`config.mk`:
```
export PLATFORM = ihp-sg13g2
export DESIGN_NAME = nts_engine_scheduler
export DESIGN_NICKNAME = d
export VERILOG_FILES = /design/src/rtl/nts_engine_scheduler_pkg.sv /design/src/rtl/nts_rr_pick.sv /design/src/rtl/nts_engine_scheduler.sv
export SDC_FILE = /design/constraint.sdc
export NUM_CORES = 1
export LEC_CHECK = 0
export BUFFER_PORTS_ARGS = -buffer_cell sg13g2_buf_1
export CAP_MARGIN = 20
export CORE_MARGIN = 20
export CORE_UTILIZATION = 40
export CTS_CLUSTER_DIAMETER = 100
export DETAILED_ROUTE_END_ITERATION = 12
export PLACE_DENSITY = 0.79
export RECOVER_POWER = 50
export SYNTH_ARGS = -nofsm -noshare
export SYNTH_HDL_FRONTEND = slang
export SYNTH_SLANG_ARGS = --single-unit
```
`constraint.sdc`:
```
create_clock -name i_clk -period 1.42 [get_ports i_clk]
set_input_delay 0.071 -clock i_clk [delete_from_list [all_inputs] [get_ports i_clk]]
set_output_delay 0.071 -clock i_clk [all_outputs]
set_load 0.03 [all_outputs]
```
`src/rtl/nts_engine_scheduler_pkg.sv`:
```
// Shared types and constants for the nts_engine scheduler.
package nts_engine_scheduler_pkg;

  localparam int unsigned DATA_W             = 64;
  localparam int unsigned DV_W               = 8;
  localparam int unsigned WD_W               = 16;
  localparam int unsigned TIMEOUT_CYCLES_DEF = 4000;

  typedef enum logic [1:0] {
    IDLE       = 2'd0,
    GRANT      = 2'd1,
    RELEASE    = 2'd2,
    WAIT_CLEAR = 2'd3
  } sched_state_e;

endpackage

```
`src/rtl/nts_rr_pick.sv`:
```
// Combinational round-robin picker: first set bit of idle at or above ptr, wrapping.
module nts_rr_pick #(
  parameter int unsigned N     = 4,
  parameter int unsigned IDX_W = 2
) (
  input  logic [N-1:0]     idle,
  input  logic [IDX_W-1:0] ptr,
  output logic             found_c,
  output logic [IDX_W-1:0] idx_c
);

  int unsigned cand;

  always_comb begin
    found_c = 1'b0;
    idx_c   = '0;
    cand    = 0;
    for (int unsigned i = 0; i < N; i++) begin
      cand = (32'(ptr) + i) % N;
      if (!found_c && idle[cand]) begin
        found_c = 1'b1;
        idx_c   = IDX_W'(cand);
      end
    end
  end

endmodule

```
`src/rtl/nts_engine_scheduler.sv`:
```
// Shares one dispatcher RX FIFO among NUM_ENGINES engines with a grant watchdog.
// Optional packet/timeout counters: define NTS_ENGINE_SCHEDULER_STATS_EN.
module nts_engine_scheduler
  import nts_engine_scheduler_pkg::*;
#(
  parameter int unsigned NUM_ENGINES    = 4,
  parameter int unsigned ENGINE_W       = 2,
  parameter int unsigned TIMEOUT_CYCLES = TIMEOUT_CYCLES_DEF
) (
  input  logic                   i_clk,
  input  logic                   i_areset_n,
  input  logic                   i_dispatch_packet_available,
  output logic                   o_dispatch_packet_read_discard,
  input  logic [DV_W-1:0]        i_dispatch_data_valid,
  input  logic                   i_dispatch_fifo_empty,
  output logic                   o_dispatch_fifo_rd_en,
  input  logic [DATA_W-1:0]      i_dispatch_fifo_rd_data,
  input  logic [NUM_ENGINES-1:0] i_engine_busy,
  output logic [NUM_ENGINES-1:0] o_engine_packet_available,
  input  logic [NUM_ENGINES-1:0] i_engine_packet_read_discard,
  output logic [DV_W-1:0]        o_engine_data_valid,
  output logic [NUM_ENGINES-1:0] o_engine_fifo_empty,
  input  logic [NUM_ENGINES-1:0] i_engine_fifo_rd_en,
  output logic [DATA_W-1:0]      o_engine_fifo_rd_data,
  output logic                   o_grant_valid,
  output logic [ENGINE_W-1:0]    o_grant_engine,
`ifdef NTS_ENGINE_SCHEDULER_STATS_EN
  output logic [31:0]            o_stat_packets,
  output logic [31:0]            o_stat_timeouts,
`endif
  output logic                   o_timeout
);

  sched_state_e           state_q, state_d;
  logic [ENGINE_W-1:0]    grant_q, grant_d;
  logic [ENGINE_W-1:0]    rr_ptr_q, rr_ptr_d;
  logic [WD_W-1:0]        wd_q, wd_d;
  logic                   timeout_q, timeout_d;
  logic [NUM_ENGINES-1:0] avail_q, avail_d;
  logic                   discard_q, discard_d;
  logic                   gvalid_q, gvalid_d;
  logic                   pick_found_c;
  logic [ENGINE_W-1:0]    pick_idx_c;
  logic [NUM_ENGINES-1:0] empty_c;
  logic                   rd_en_c;

  nts_rr_pick #(
    .N     (NUM_ENGINES),
    .IDX_W (ENGINE_W)
  ) u_rr_pick (
    .idle    (~i_engine_busy),
    .ptr     (rr_ptr_q),
    .found_c (pick_found_c),
    .idx_c   (pick_idx_c)
  );

  // Next-state logic; outputs are registered from the next-state view.
  always_comb begin
    state_d   = state_q;
    grant_d   = grant_q;
    rr_ptr_d  = rr_ptr_q;
    wd_d      = wd_q;
    timeout_d = 1'b0;
    case (state_q)
      IDLE: begin
        if (i_dispatch_packet_available && !i_dispatch_fifo_empty && pick_found_c) begin
          grant_d  = pick_idx_c;
          rr_ptr_d = (32'(pick_idx_c) == NUM_ENGINES - 1) ? '0 : pick_idx_c + ENGINE_W'(1);
          wd_d     = '0;
          state_d  = GRANT;
        end
      end
      GRANT: begin
        wd_d = wd_q + WD_W'(1);
        if (i_engine_packet_read_discard[grant_q]) begin
          state_d = RELEASE;
        end else if (wd_q == WD_W'(TIMEOUT_CYCLES - 1)) begin
          timeout_d = 1'b1;
          state_d   = RELEASE;
        end
      end
      RELEASE: state_d = WAIT_CLEAR;
      WAIT_CLEAR: begin
        // Hold off until the dispatcher drops the released packet.
        if (!i_dispatch_packet_available) state_d = IDLE;
      end
      default: state_d = IDLE;
    endcase

    avail_d   = (state_d == GRANT) ? (NUM_ENGINES'(1) << grant_d) : '0;
    discard_d = (state_d == RELEASE);
    gvalid_d  = (state_d == GRANT) || (state_d == RELEASE);
  end

  always_ff @(posedge i_clk or negedge i_areset_n) begin
    if (!i_areset_n) begin
      state_q   <= IDLE;
      grant_q   <= '0;
      rr_ptr_q  <= '0;
      wd_q      <= '0;
      timeout_q <= 1'b0;
      avail_q   <= '0;
      discard_q <= 1'b0;
      gvalid_q  <= 1'b0;
    end else begin
      state_q   <= state_d;
      grant_q   <= grant_d;
      rr_ptr_q  <= rr_ptr_d;
      wd_q      <= wd_d;
      timeout_q <= timeout_d;
      avail_q   <= avail_d;
      discard_q <= discard_d;
      gvalid_q  <= gvalid_d;
    end
  end

  // FIFO read/empty path must track the live FIFO, so it bypasses the flops.
  always_comb begin
    empty_c = '1;
    rd_en_c = 1'b0;
    if (state_q == GRANT) begin
      empty_c[grant_q] = i_dispatch_fifo_empty;
      rd_en_c          = i_engine_fifo_rd_en[grant_q];
    end
  end

`ifdef NTS_ENGINE_SCHEDULER_STATS_EN
  logic [31:0] stat_pkt_q, stat_pkt_d;
  logic [31:0] stat_to_q, stat_to_d;

  always_comb begin
    stat_pkt_d = stat_pkt_q;
    stat_to_d  = stat_to_q;
    if (state_q == GRANT && state_d == RELEASE) stat_pkt_d = stat_pkt_q + 32'd1;
    if (timeout_d)                              stat_to_d  = stat_to_q + 32'd1;
  end

  always_ff @(posedge i_clk or negedge i_areset_n) begin
    if (!i_areset_n) begin
      stat_pkt_q <= '0;
      stat_to_q  <= '0;
    end else begin
      stat_pkt_q <= stat_pkt_d;
      stat_to_q  <= stat_to_d;
    end
  end

  assign o_stat_packets  = stat_pkt_q;
  assign o_stat_timeouts = stat_to_q;
`endif

  assign o_dispatch_packet_read_discard = discard_q;
  assign o_dispatch_fifo_rd_en          = rd_en_c;
  assign o_engine_packet_available      = avail_q;
  assign o_engine_data_valid            = i_dispatch_data_valid;
  assign o_engine_fifo_empty            = empty_c;
  assign o_engine_fifo_rd_data          = i_dispatch_fifo_rd_data;
  assign o_grant_valid                  = gvalid_q;
  assign o_grant_engine                 = grant_q;
  assign o_timeout                      = timeout_q;

endmodule

```
After elaboration in Yosys (flattened, before gate mapping) --
Index checks and enable logic that the tools add are counted.
Storage, ports and cells: flip-flop bits (word level) 29, input port bits 88, output and inout port bits 86, logic and storage cells 84
Cells by class: add/subtract/negate cells 5, $lt $le $gt $ge 6, equal/unequal tests 8, shift operators 1, multiplexer cells 38, bitwise logic cells 3, reductions and logical operators 15
Operators by type and width (number):
- case mux 16 bit (2 select lines) | 1
- 2-to-1 mux 2 bit | 11
- adder 16 x 1 -> 16 bit, second input constant | 1
- == test 16 x 12 -> 1 bit, second input constant | 1
- 2-to-1 mux 16 bit | 1
- less-than comparator 2 x 3 -> 1 bit, second input constant | 5
- 2-to-1 mux 1 bit | 15
- binary-select mux 1 bit (select 2 bit) | 6
- == test 2 bit, second input constant | 4
- 2-to-1 mux 4 bit | 2
- inverter 4 bit | 2
- case mux 2 bit (4 select lines) | 1
- logical AND 1 bit | 6
- adder 2 x 1 -> 2 bit, second input constant | 2
- adder 2 bit, second input constant | 2
- == test 2 x 1 -> 1 bit, second input constant | 2
- logical NOT 1 bit | 4
- bitwise OR 4 bit | 1
- AND reduction 2 bit | 2
- left shift 1 x 2 -> 4 bit, first input constant | 1
- demux 1 bit (select 2 bit) | 1
- greater-or-equal comparator 2 x 1 -> 1 bit, second input constant | 1
- logical NOT 2 bit | 1
- != test 2 bit, second input constant | 1
- other kinds (2) | 2

Logic depth before layout (Yosys ltp) --
Gate-level depths: netlist (run 1).
depth after elaboration 18, gate-level depth with buffers 7

By module --
Synthesis (run 1) repeated with hierarchy kept, for this count alone.
Unflattened totals: cell total of the unflattened synthesis 237, area total of the unflattened synthesis 3314.9 sq um
Modules (own cells, without submodules):
- nts_engine_scheduler | instances 1, cells an instance 223, area each 3178.8 sq um, sequential area each 1420.7 sq um
- nts_rr_pick | instances 1, cells an instance 14, area each 136.1 sq um, sequential area each 0.0 sq um

Worst setup path after synthesis (run 1) --
No wires, ideal clock.
kind register to register, start reg grant_q[1], in the netlist o_grant_engine[1], end reg avail_q[0], in the netlist o_engine_packet_available[0], data arrival time 0.956 ns, data required time 1.293 ns, slack 0.337 ns, stages on the path, launching flop included 6, path buffers 1, cells stage by stage dfrbpq_1 buf_1 mux2_1 nor3_1 a21oi_1 o21ai_1
On the way: cells in the longest elaborated chain, start to end 6, elaborated cells between the ends (all ways) 9, classes of those cells 1 x eq/ne; 1 x shift; 7 x mux
Ends and longest elaborated chain:
- from (decl) | RTL line nts_engine_scheduler.sv:35 | logic [ENGINE_W-1:0] grant_q, grant_d;
- from (signal assigned) | RTL line nts_engine_scheduler.sv:107 | grant_q <= grant_d;
- binary-select mux 1 bit (select 2 bit) | RTL line nts_engine_scheduler.sv:75 | if (i_engine_packet_read_discard[grant_q]) begin
- 2-to-1 mux 1 bit (not written as such) | RTL line nts_engine_scheduler.sv:75
- 2-to-1 mux 2 bit | RTL line nts_engine_scheduler.sv:75
- case mux 2 bit (4 select lines) | RTL line nts_engine_scheduler.sv:64 | case (state_q)
- == test 2 x 1 -> 1 bit | RTL line nts_engine_scheduler.sv:90 | avail_d = (state_d == GRANT) ? (NUM_ENGINES'(1) << grant_d) : '0;
- 2-to-1 mux 4 bit * | RTL line nts_engine_scheduler.sv:90
- via avail_d[0] | RTL line nts_engine_scheduler.sv:39 | logic [NUM_ENGINES-1:0] avail_q, avail_d;
- to (signal assigned) | RTL line nts_engine_scheduler.sv:111 | avail_q <= avail_d;
- to (decl) | RTL line nts_engine_scheduler.sv:39
Mark *: on every way through the listed nets, which the timed path passes. The rest lies on a longest branch. The select of a mux whose other input is x is not followed. A chain may end at the register's enable or synchronous reset.

Worst setup path in the final report (run 1) --
start reg wd_q[0], end reg wd_q[13]
On the way: cells in the longest elaborated chain, start to end 2
Ends and longest elaborated chain:
- from (decl) | RTL line nts_engine_scheduler.sv:37 | logic [WD_W-1:0] wd_q, wd_d;
- from (signal assigned) | RTL line nts_engine_scheduler.sv:109 | wd_q <= wd_d;
- adder 16 x 1 -> 16 bit | RTL line nts_engine_scheduler.sv:74 | wd_d = wd_q + WD_W'(1);
- case mux 16 bit (2 select lines) | RTL line nts_engine_scheduler.sv:64
No other way between the ends.

==> out/qor.yml, run 1 <==
run_status: "complete, no violations"
max_fanout_violation_count: 0
synthDistinctLibCells: 28
finalSetupViolCount: 0
sw_frac_of_total_pct: 29.7
mostFrequentLayoutCell: "buf_1"
peakVddDrop_v: 0.00331
synth_area_leaders: "dfrbpq_1, buf_1, o21ai_1"
wire_length_of_the_first_global_routing_pass_um: 8970
finalWeightedCongestion: 0.506
dr.pass1.iters: 4
p_seq_share_pct: 54.8
cts_inserted_buffers: 9
worst_reg_to_reg_path_cell_count: 5
grtUsageTotal_pct: 4.56
diodes: 0
place.port_buffers: 29
tap-cell-count: 0
postCtsSetupBuffers: 0
post-route-period-util_pct: 86.5
timing.hold.worst_endpoint: "state_q[1]"
commonest_cells_after_routing_fill_and_taps_aside: "buf_1, dfrbpq_1, o21ai_1, nand2_1, nand3_1"
synth.avg_cell_area_um2: 13.4
p_leak_nw: 308
area_delta_synth_final_pct: -3.87
timing.fmax_mhz: 814
post-synth-top-area-fraction_pct: 41.6
drt-wirelength-per-cell_um: 24.6
crit_path_max_fanout: 8
yosys_register_bits: 29
ios: 174
shortest_period_the_worst_path_allows_ns: 1.23
hpwl_um: 4500
design_area_um2: 3290
postRouteAntennaNets: 0
die_x_um: 132
ctsResizeCount: 0
vias_per_cell: 6.60
max-clock-path-buffers: 2
totalNegativeSetupSlack_ns: 0
rsz_0062_raised_after_global_routing: "no"
synth_ff_type: "dfrbpq_1"
die_area_um2: 17500
synth.cell_area_um2: 3420
placement_rows: 23
cts_hold_buffers: 0
clkLatencyLatePin_ns: 0.22
reg2reg_slack_ns: 0.19
whs_path_depth: 3
post_dp_cell_area_um2: 3140
grt_start_max_net_pins: 9
synth-seq-area-share_pct: 41.6
cts.reportedPaths.clkPinSlew_ns: 0.04
share_comb_of_total_power_pct: 29.3
cts_tree: "built"
regToRegEndpoint: "wd_q[13]"
layout_cell_share_with_drive_strength_beyond_1_pct: 6.06
grt-ovfl-total: 0
crit_required_ns: 1.53
critPathLaunchType: "register"
synthCells: 255
p_sw_mw: 0.811
p_int_mw: 1.92
synthesis.nets: 343
nNetsFinal: 318
hp-class: "in2reg"
timing_worst_slew_pin_value_ns: 0.222
setup.worst_path.end_class: "register"
drv.max_cap_violation_count: 0
cell_accounting_for_the_most_synthesized_area: "dfrbpq_1"
crit_type: "reg2reg"
final-hold-violation-count: 0
drc: 0
worst_slew_margin_rel_pct: 91.1
die_height_um: 132
fin_max_slew_vios: 0
dr.first_iter.drc_count: 109
finalWirelength_um: 5680
ys.warnings.count: 1
cts.root.buffer_cell: "buf_4"
skew_ns: 0.00890
initial_antenna_violation_count: 0
cell_pwr_density_nw_per_um2: 830
r2r-start: "wd_q[0]"
cp.arrival_ns: 1.34
routed-via-count: 1524
seqCellArea_um2: 1420
tritoncts_num_sinks: 29
core-area_um2: 8010
cts_htree_levels: 3
fillCellCount: 496
initial_core_utilization_pct: 42.7
power.share.clock_pct: 15.9
grt_pass1_vias: 1501
worst_hold_startpoint: "i_dispatch_packet_available"
multi_input_area_um2: 1360
==> routing by layer <==
metal | track usage, % | up-vias | wire length [µm]
Metal1 | - | 764 | -
Metal2 | 11.0 | 694 | 2880
Metal3 | 7.26 | 66 | 2560
Metal4 | 0.538 | 0 | 245
Metal5 | 0 | - | 0
==> cell usage after synthesis (3+ instances only) <==
cell and count:
mux2_1 4, inv_1 5, nand2_1 19, a22oi_1 3, buf_4 3, nor2b_1 5, buf_1 77, nand3_1 14
nand4_1 7, or2_1 4, nor3_1 6, a21oi_1 13, nand2b_1 4, o21ai_1 25, a21o_1 6, and2_1 6
nor2_1 13, dfrbpq_1 29
==> metrics by stage <==
step                      instances  total power [mW]  utilization (%)  setup slack (ns)  hold WS, ns
after floorplan                 255              2.23                -             0.337        0.168
after global placement          219              2.28             39.2             0.265        0.142
after detailed placement        219              2.31             39.2             0.191        0.142
after CTS                       231              2.74             41.0             0.192        0.110
after global routing            231              2.89             41.0             0.106        0.122
final                           231              2.73             41.0             0.192        0.107
==> power groups by stage <==
stage	logic [mW]	registers, mW	clock network (mW)
floorplan	0.690	1.54	0
global placement	0.783	1.50	0
detailed placement	0.805	1.50	0
CTS	0.808	1.49	0.444
global route	0.895	1.51	0.480
finish	0.799	1.49	0.435
==> final cells by class <==
type / instances / area share, %
clock inverters: 3 / 0.497
flip-flops and latches: 29 / 43.2
clock buffers: 9 / 3.98
multi-input cells: 140 / 41.4
repair buffers: 45 / 10.1
inverters: 5 / 0.828
==> critical path, stage by stage, from the launching register on <==
cell      delay, ns
dfrbpq_1       0.26
nand4_1        0.23
nor3_2         0.22
nand3_1        0.15
a21o_1         0.15
a21o_1         0.11
==> how the worst max path moves through the flow <==
stage / cells past startpoint / slack [ns] / end / from
floorplan: 5 / 0.34 / o_engine_packet_available[0] / o_grant_engine[1]
global placement: 5 / 0.26 / wd_q[13] / wd_q[1]
detailed placement: 5 / 0.19 / wd_q[13] / wd_q[0]
CTS: 5 / 0.19 / wd_q[13] / wd_q[0]
global route: 5 / 0.11 / wd_q[13] / wd_q[0]
finish: 5 / 0.19 / wd_q[13] / wd_q[0]
==> registers in the layout (all words and copies together) (netlist names) <==
name and flops:
wd_q 16, o_engine_packet_available 4, o_grant_engine 2, rr_ptr_q 2, state_q 2, o_dispatch_packet_read_discard 1
o_grant_valid 1, o_timeout 1
==> kinds of logic after synthesis <==
family | synth area share [%]
XOR/XNOR | 0.425
AND/OR/NAND/NOR | 22.8
multiplexers | 3.24
AO/OA/AOI/OAI | 13.3
buffers and inverters | 18.7
flip-flops | 41.6
Note: power is estimated with default switching activity, not from simulation.
==> run 2, diff against run 1 <==
- REMOVE_ABC_BUFFERS: default -> 1
==> out/qor.yml, run 2 (same netlist as run 1, synthesis figures left out) <==
run_status: "complete, no violations"
final_core_utilization_pct: 41.1
dr.pass1.iters: 4
layout_setup_ws_ns: 0.191
die_x_um: 132
grt_pass1_vias: 1688
regToRegEndpoint: "wd_q[13]"
cts_inserted_buffers: 9
die_area_um2: 17500
setup.worst_path.start: "wd_q[1]"
timing_worst_slew_pin_value_ns: 0.241
reg2reg_slack_ns: 0.19
final-hold-violation-count: 0
wire_length_of_the_first_global_routing_pass_um: 14800
routed-via-count: 1585
initial_core_utilization_pct: 42.7
max-clock-path-buffers: 2
worst_slew_margin_rel_pct: 90.4
cell_pwr_density_nw_per_um2: 831
ios: 174
drc: 0
cts.root.buffer_cell: "buf_4"
p_leak_nw: 304
place.port_buffers: 29
ctsResizeCount: 0
commonest_cells_after_routing_fill_and_taps_aside: "buf_1, dfrbpq_1, o21ai_1, nand2_1, nand3_1"
top_register: "wd_q"
grt_start_max_net_pins: 9
cts_tree: "built"
route.metal4.wl_um: 259
r2r-start: "wd_q[1]"
tritoncts_num_sinks: 29
crit_required_ns: 1.52
shortest_period_the_worst_path_allows_ns: 1.23
clkLatencyLatePin_ns: 0.22
mostFrequentLayoutCell: "buf_1"
critPathLaunchType: "register"
max_fanout_violation_count: 0
cp.arrival_ns: 1.33
peakVddDrop_v: 0.00478
cts.reportedPaths.clkPinSlew_ns: 0.04
cts_htree_levels: 3
worst_reg_to_reg_path_cell_count: 5
postCtsSetupBuffers: 0
hp-class: "in2reg"
postRouteAntennaNets: 0
timing.fmax_mhz: 814
largest_register_ffs: 16
tap-cell-count: 0
grtUsageTotal_pct: 8.65
drt-metal2-wl_um: 3540
diodes: 0
worstSetupEndpoint: "wd_q[13]"
hpwl_um: 9370
placement_rows: 23
rsz_0062_raised_after_global_routing: "no"
multi_input_area_um2: 1360
die_height_um: 132
dpl_worst_slack_ns: 0.214
totalNegativeSetupSlack_ns: 0
skew_ns: 0.00754
post-route-period-util_pct: 86.6
metal3_wl_um: 5730
finalWirelength_um: 11000
timing.hold.ws_ns: 0.102
seqCellArea_um2: 1420
drt-wirelength-per-cell_um: 47.6
vias_per_cell: 6.86
core-area_um2: 8010
fillCellCount: 512
area_delta_synth_final_pct: -3.77
layout_cell_share_with_drive_strength_beyond_1_pct: 5.63
nNetsFinal: 318
grt-ovfl-total: 0
dr.first_iter.drc_count: 55
drv.max_cap_violation_count: 0
setup.worst_path.end_class: "register"
fin_max_slew_vios: 0
finalSetupViolCount: 0
finalWeightedCongestion: 0.486
crit_path_max_fanout: 7
cts_hold_buffers: 0
initial_antenna_violation_count: 0
crit_type: "reg2reg"
## run 2: cell types whose count changed in the layout (fill, tap and decap cells not counted)
| cell | before | now |
|---|---|---|
| buf_2 | 3 | 1 |
| buf_4 | 9 | 10 |
| buf_1 | 42 | 43 |
## run 2: power breakdown
part           switching (mW)  internal, mW  total [mW]
logic                   0.501         0.310       0.812
clock network           0.192         0.237       0.430
registers               0.116          1.38        1.49
total                   0.810          1.92        2.73
## run 2: cell type report
cell class / instances / area share, %
clock buffer: 9 / 3.97
clock inverter: 3 / 0.496
inverter: 5 / 0.827
multi-input combinational: 140 / 41.3
sequential: 29 / 43.2
timing repair buffer: 45 / 10.2
## run 2: per-stage QoR
step / total power, mW / cell area [µm²] / cells
2_1_floorplan: 2.02 / 2810 / 174
3_3_place_gp: 2.29 / 3140 / 219
3_5_place_dp: 2.32 / 3140 / 219
4_1_cts: 2.75 / 3290 / 231
5_1_grt: 2.90 / 3290 / 231
6_report: 2.73 / 3290 / 231
## run 2: worst min-delay path by stage
stage | startpoint | to | slack (ns) | depth (start not counted)
2_1_floorplan | i_dispatch_data_valid[0] | o_engine_data_valid[0] | 0.14 | 0
4_1_cts | i_dispatch_packet_available | state_q[1] | 0.10 | 3
3_5_place_dp | i_dispatch_data_valid[2] | o_engine_data_valid[2] | 0.14 | 0
5_1_grt | i_dispatch_packet_available | state_q[1] | 0.10 | 3
3_3_place_gp | i_dispatch_data_valid[2] | o_engine_data_valid[2] | 0.14 | 0
6_report | i_dispatch_packet_available | state_q[1] | 0.10 | 3
## run 2: worst max-delay path: stages (launching register included)
cell and delay [ns]:
dfrbpq_1 0.25, nand4_1 0.26, nor3_2 0.21, nand3_1 0.15, a21o_1 0.15, a21o_1 0.11
## run 2: routing by layer
metal   share of wire, %  track usage (%)  up-vias
Metal5                13             3.97        -
Metal4               2.4            0.350       34
Metal3                52             16.1       61
Metal2                32             13.2      722
Metal1                 -                -      768
==> run 3, diff against run 2 <==
- clock period: 1.42 -> 1.4 ns (I/O delays scaled with it)
==> out/qor.yml, run 3 (same netlist as run 1, synthesis figures left out) <==
diodes: 0
cts_tree: "built"
finalWirelength_um: 11200
grt_pass1_vias: 1637
critPathLaunchType: "register"
drv.max_cap_violation_count: 0
dr.first_iter.drc_count: 49
initial_antenna_violation_count: 0
largest_register_ffs: 16
gr-usage-metal4_pct: 0.350
ios: 174
grt_start_max_net_pins: 9
whs_path_depth: 3
wire_length_of_the_first_global_routing_pass_um: 14800
crit_type: "reg2reg"
slowest_delay_ns: 0.26
dr.pass1.iters: 4
final-hold-violation-count: 0
totalNegativeSetupSlack_ns: 0
tritoncts_num_sinks: 29
p_seq_share_pct: 54.5
finalWeightedCongestion: 0.489
grtUsageTotal_pct: 8.71
multi_input_area_um2: 1360
ctsResizeCount: 0
top_register: "wd_q"
shortest_period_the_worst_path_allows_ns: 1.23
power.share.clock_pct: 16.0
design_area_um2: 3290
cp_common_cell: "a21o_1"
finalSetupViolCount: 0
timing_worst_slew_pin_value_ns: 0.230
placement_rows: 23
use_metal2_pct: 13.3
regToRegEndpoint: "wd_q[13]"
postRouteAntennaNets: 0
global_routing_metal3_resource_utilization_pct: 16.2
fillCellCount: 505
rsz_0062_raised_after_global_routing: "no"
max-clock-path-buffers: 2
post-route-period-util_pct: 87.7
skew_ns: 0.00593
max_fanout_violation_count: 0
fin_max_slew_vios: 0
peakVddDrop_v: 0.00482
worst_hold_startpoint: "i_dispatch_packet_available"
post_dp_cell_area_um2: 3130
cell_pwr_density_nw_per_um2: 841
cts.root.buffer_cell: "buf_4"
most_used_routing_layer: "Metal3"
area_delta_synth_final_pct: -3.61
seqCellArea_um2: 1420
cts_hold_buffers: 0
die_x_um: 132
die_height_um: 132
mostFrequentLayoutCell: "buf_1"
hp-class: "in2reg"
timing.critical_path.cells: "nand4_1 -> buf_4 -> nor3_2 -> nand3_1 -> a21o_1 -> a21o_1"
timing.hold.worst_endpoint: "state_q[1]"
core-area_um2: 8010
crit_path_max_fanout: 8
sw_frac_of_total_pct: 29.8
timing.hold.ws_ns: 0.111
final_core_utilization_pct: 41.1
crit_slowest_cell: "dfrbpq_1"
setup.worst_path.end_class: "register"
commonest_cells_after_routing_fill_and_taps_aside: "buf_1, dfrbpq_1, o21ai_1, nand2_1, nand3_1"
place.port_buffers: 29
tap-cell-count: 0
run_status: "complete, no violations"
cts.reportedPaths.clkPinSlew_ns: 0.04
layout_cell_share_with_drive_strength_beyond_1_pct: 6.93
vias_per_cell: 6.75
die_area_um2: 17500
routed-via-count: 1559
cts_inserted_buffers: 9
drt-wirelength-per-cell_um: 48.4
clkLatencyLatePin_ns: 0.22
reg2reg_slack_ns: 0.17
crit_required_ns: 1.51
initial_core_utilization_pct: 42.7
worst_slew_margin_rel_pct: 90.8
p_leak_nw: 307
nNetsFinal: 318
share_comb_of_total_power_pct: 29.5
hpwl_um: 9380
cts_htree_levels: 3
p_int_mw: 1.94
grt-ovfl-total: 0
worst_reg_to_reg_path_cell_count: 6
p_sw_mw: 0.827
r2r-start: "wd_q[0]"
drc: 0
timing.fmax_mhz: 814
cp.arrival_ns: 1.33
run 3: cell count changes in the layout (fill, tap and decap cells not counted):
cell / before / now
buf_2: 1 / 4
buf_1: 43 / 40
run 3: critical path: cells and delay by family (launching register included):
kind	cells	cell delay, ns
and+or+nand+nor	3	0.50
buffers and inverters	1	0.12
DFF	1	0.26
AOI/OAI and AO/OA	2	0.25
run 3: cell type report:
type | instances | area share [%]
clock inverter | 3 | 0.496
inverter | 5 | 0.826
sequential | 29 | 43.1
clock buffer | 9 | 3.96
multi-input combinational | 140 | 41.2
timing repair buffer | 45 | 10.4
run 3: metrics by stage:
stage | worst slack (ns) | power (mW) | instances
final | 0.172 | 2.77 | 231
after detailed placement | 0.140 | 2.34 | 218
after CTS | 0.115 | 2.79 | 230
after global routing | 0.0792 | 2.92 | 231
after floorplan | 0.321 | 2.05 | 174
after global placement | 0.255 | 2.32 | 218
run 3: metal layers:
layer	routed length [µm]	part of all wire, %	vias up
Metal5	1480	13	-
Metal4	213	1.9	34
Metal3	5720	51	50
Metal2	3750	34	710
Metal1	-	-	765
run 3: power by group through the flow:
stage / sequential [mW] / combinational [mW] / clock (mW)
2_1_floorplan: 1.59 / 0.461 / 0
3_3_place_gp: 1.51 / 0.803 / 0
3_5_place_dp: 1.52 / 0.816 / 0
4_1_cts: 1.51 / 0.824 / 0.459
5_1_grt: 1.53 / 0.905 / 0.490
6_report: 1.51 / 0.817 / 0.443
run 3: how the worst max path moves through the flow:
stage                  from        to  cells after the start  slack [ns]
finish              wd_q[0]  wd_q[13]                      6        0.17
global route        wd_q[0]  wd_q[13]                      6        0.08
CTS                 wd_q[0]  wd_q[13]                      5        0.12
detailed placement  wd_q[0]  wd_q[13]                      5        0.14
global placement    wd_q[1]  wd_q[13]                      5        0.26
floorplan           wd_q[1]  wd_q[13]                      5        0.32
run 3: timing repair:
item | in CTS | in global routing
setup buffers | 0 | 1
hold endpoints to repair | 0 | 0
setup endpoints to repair | 0 | 1
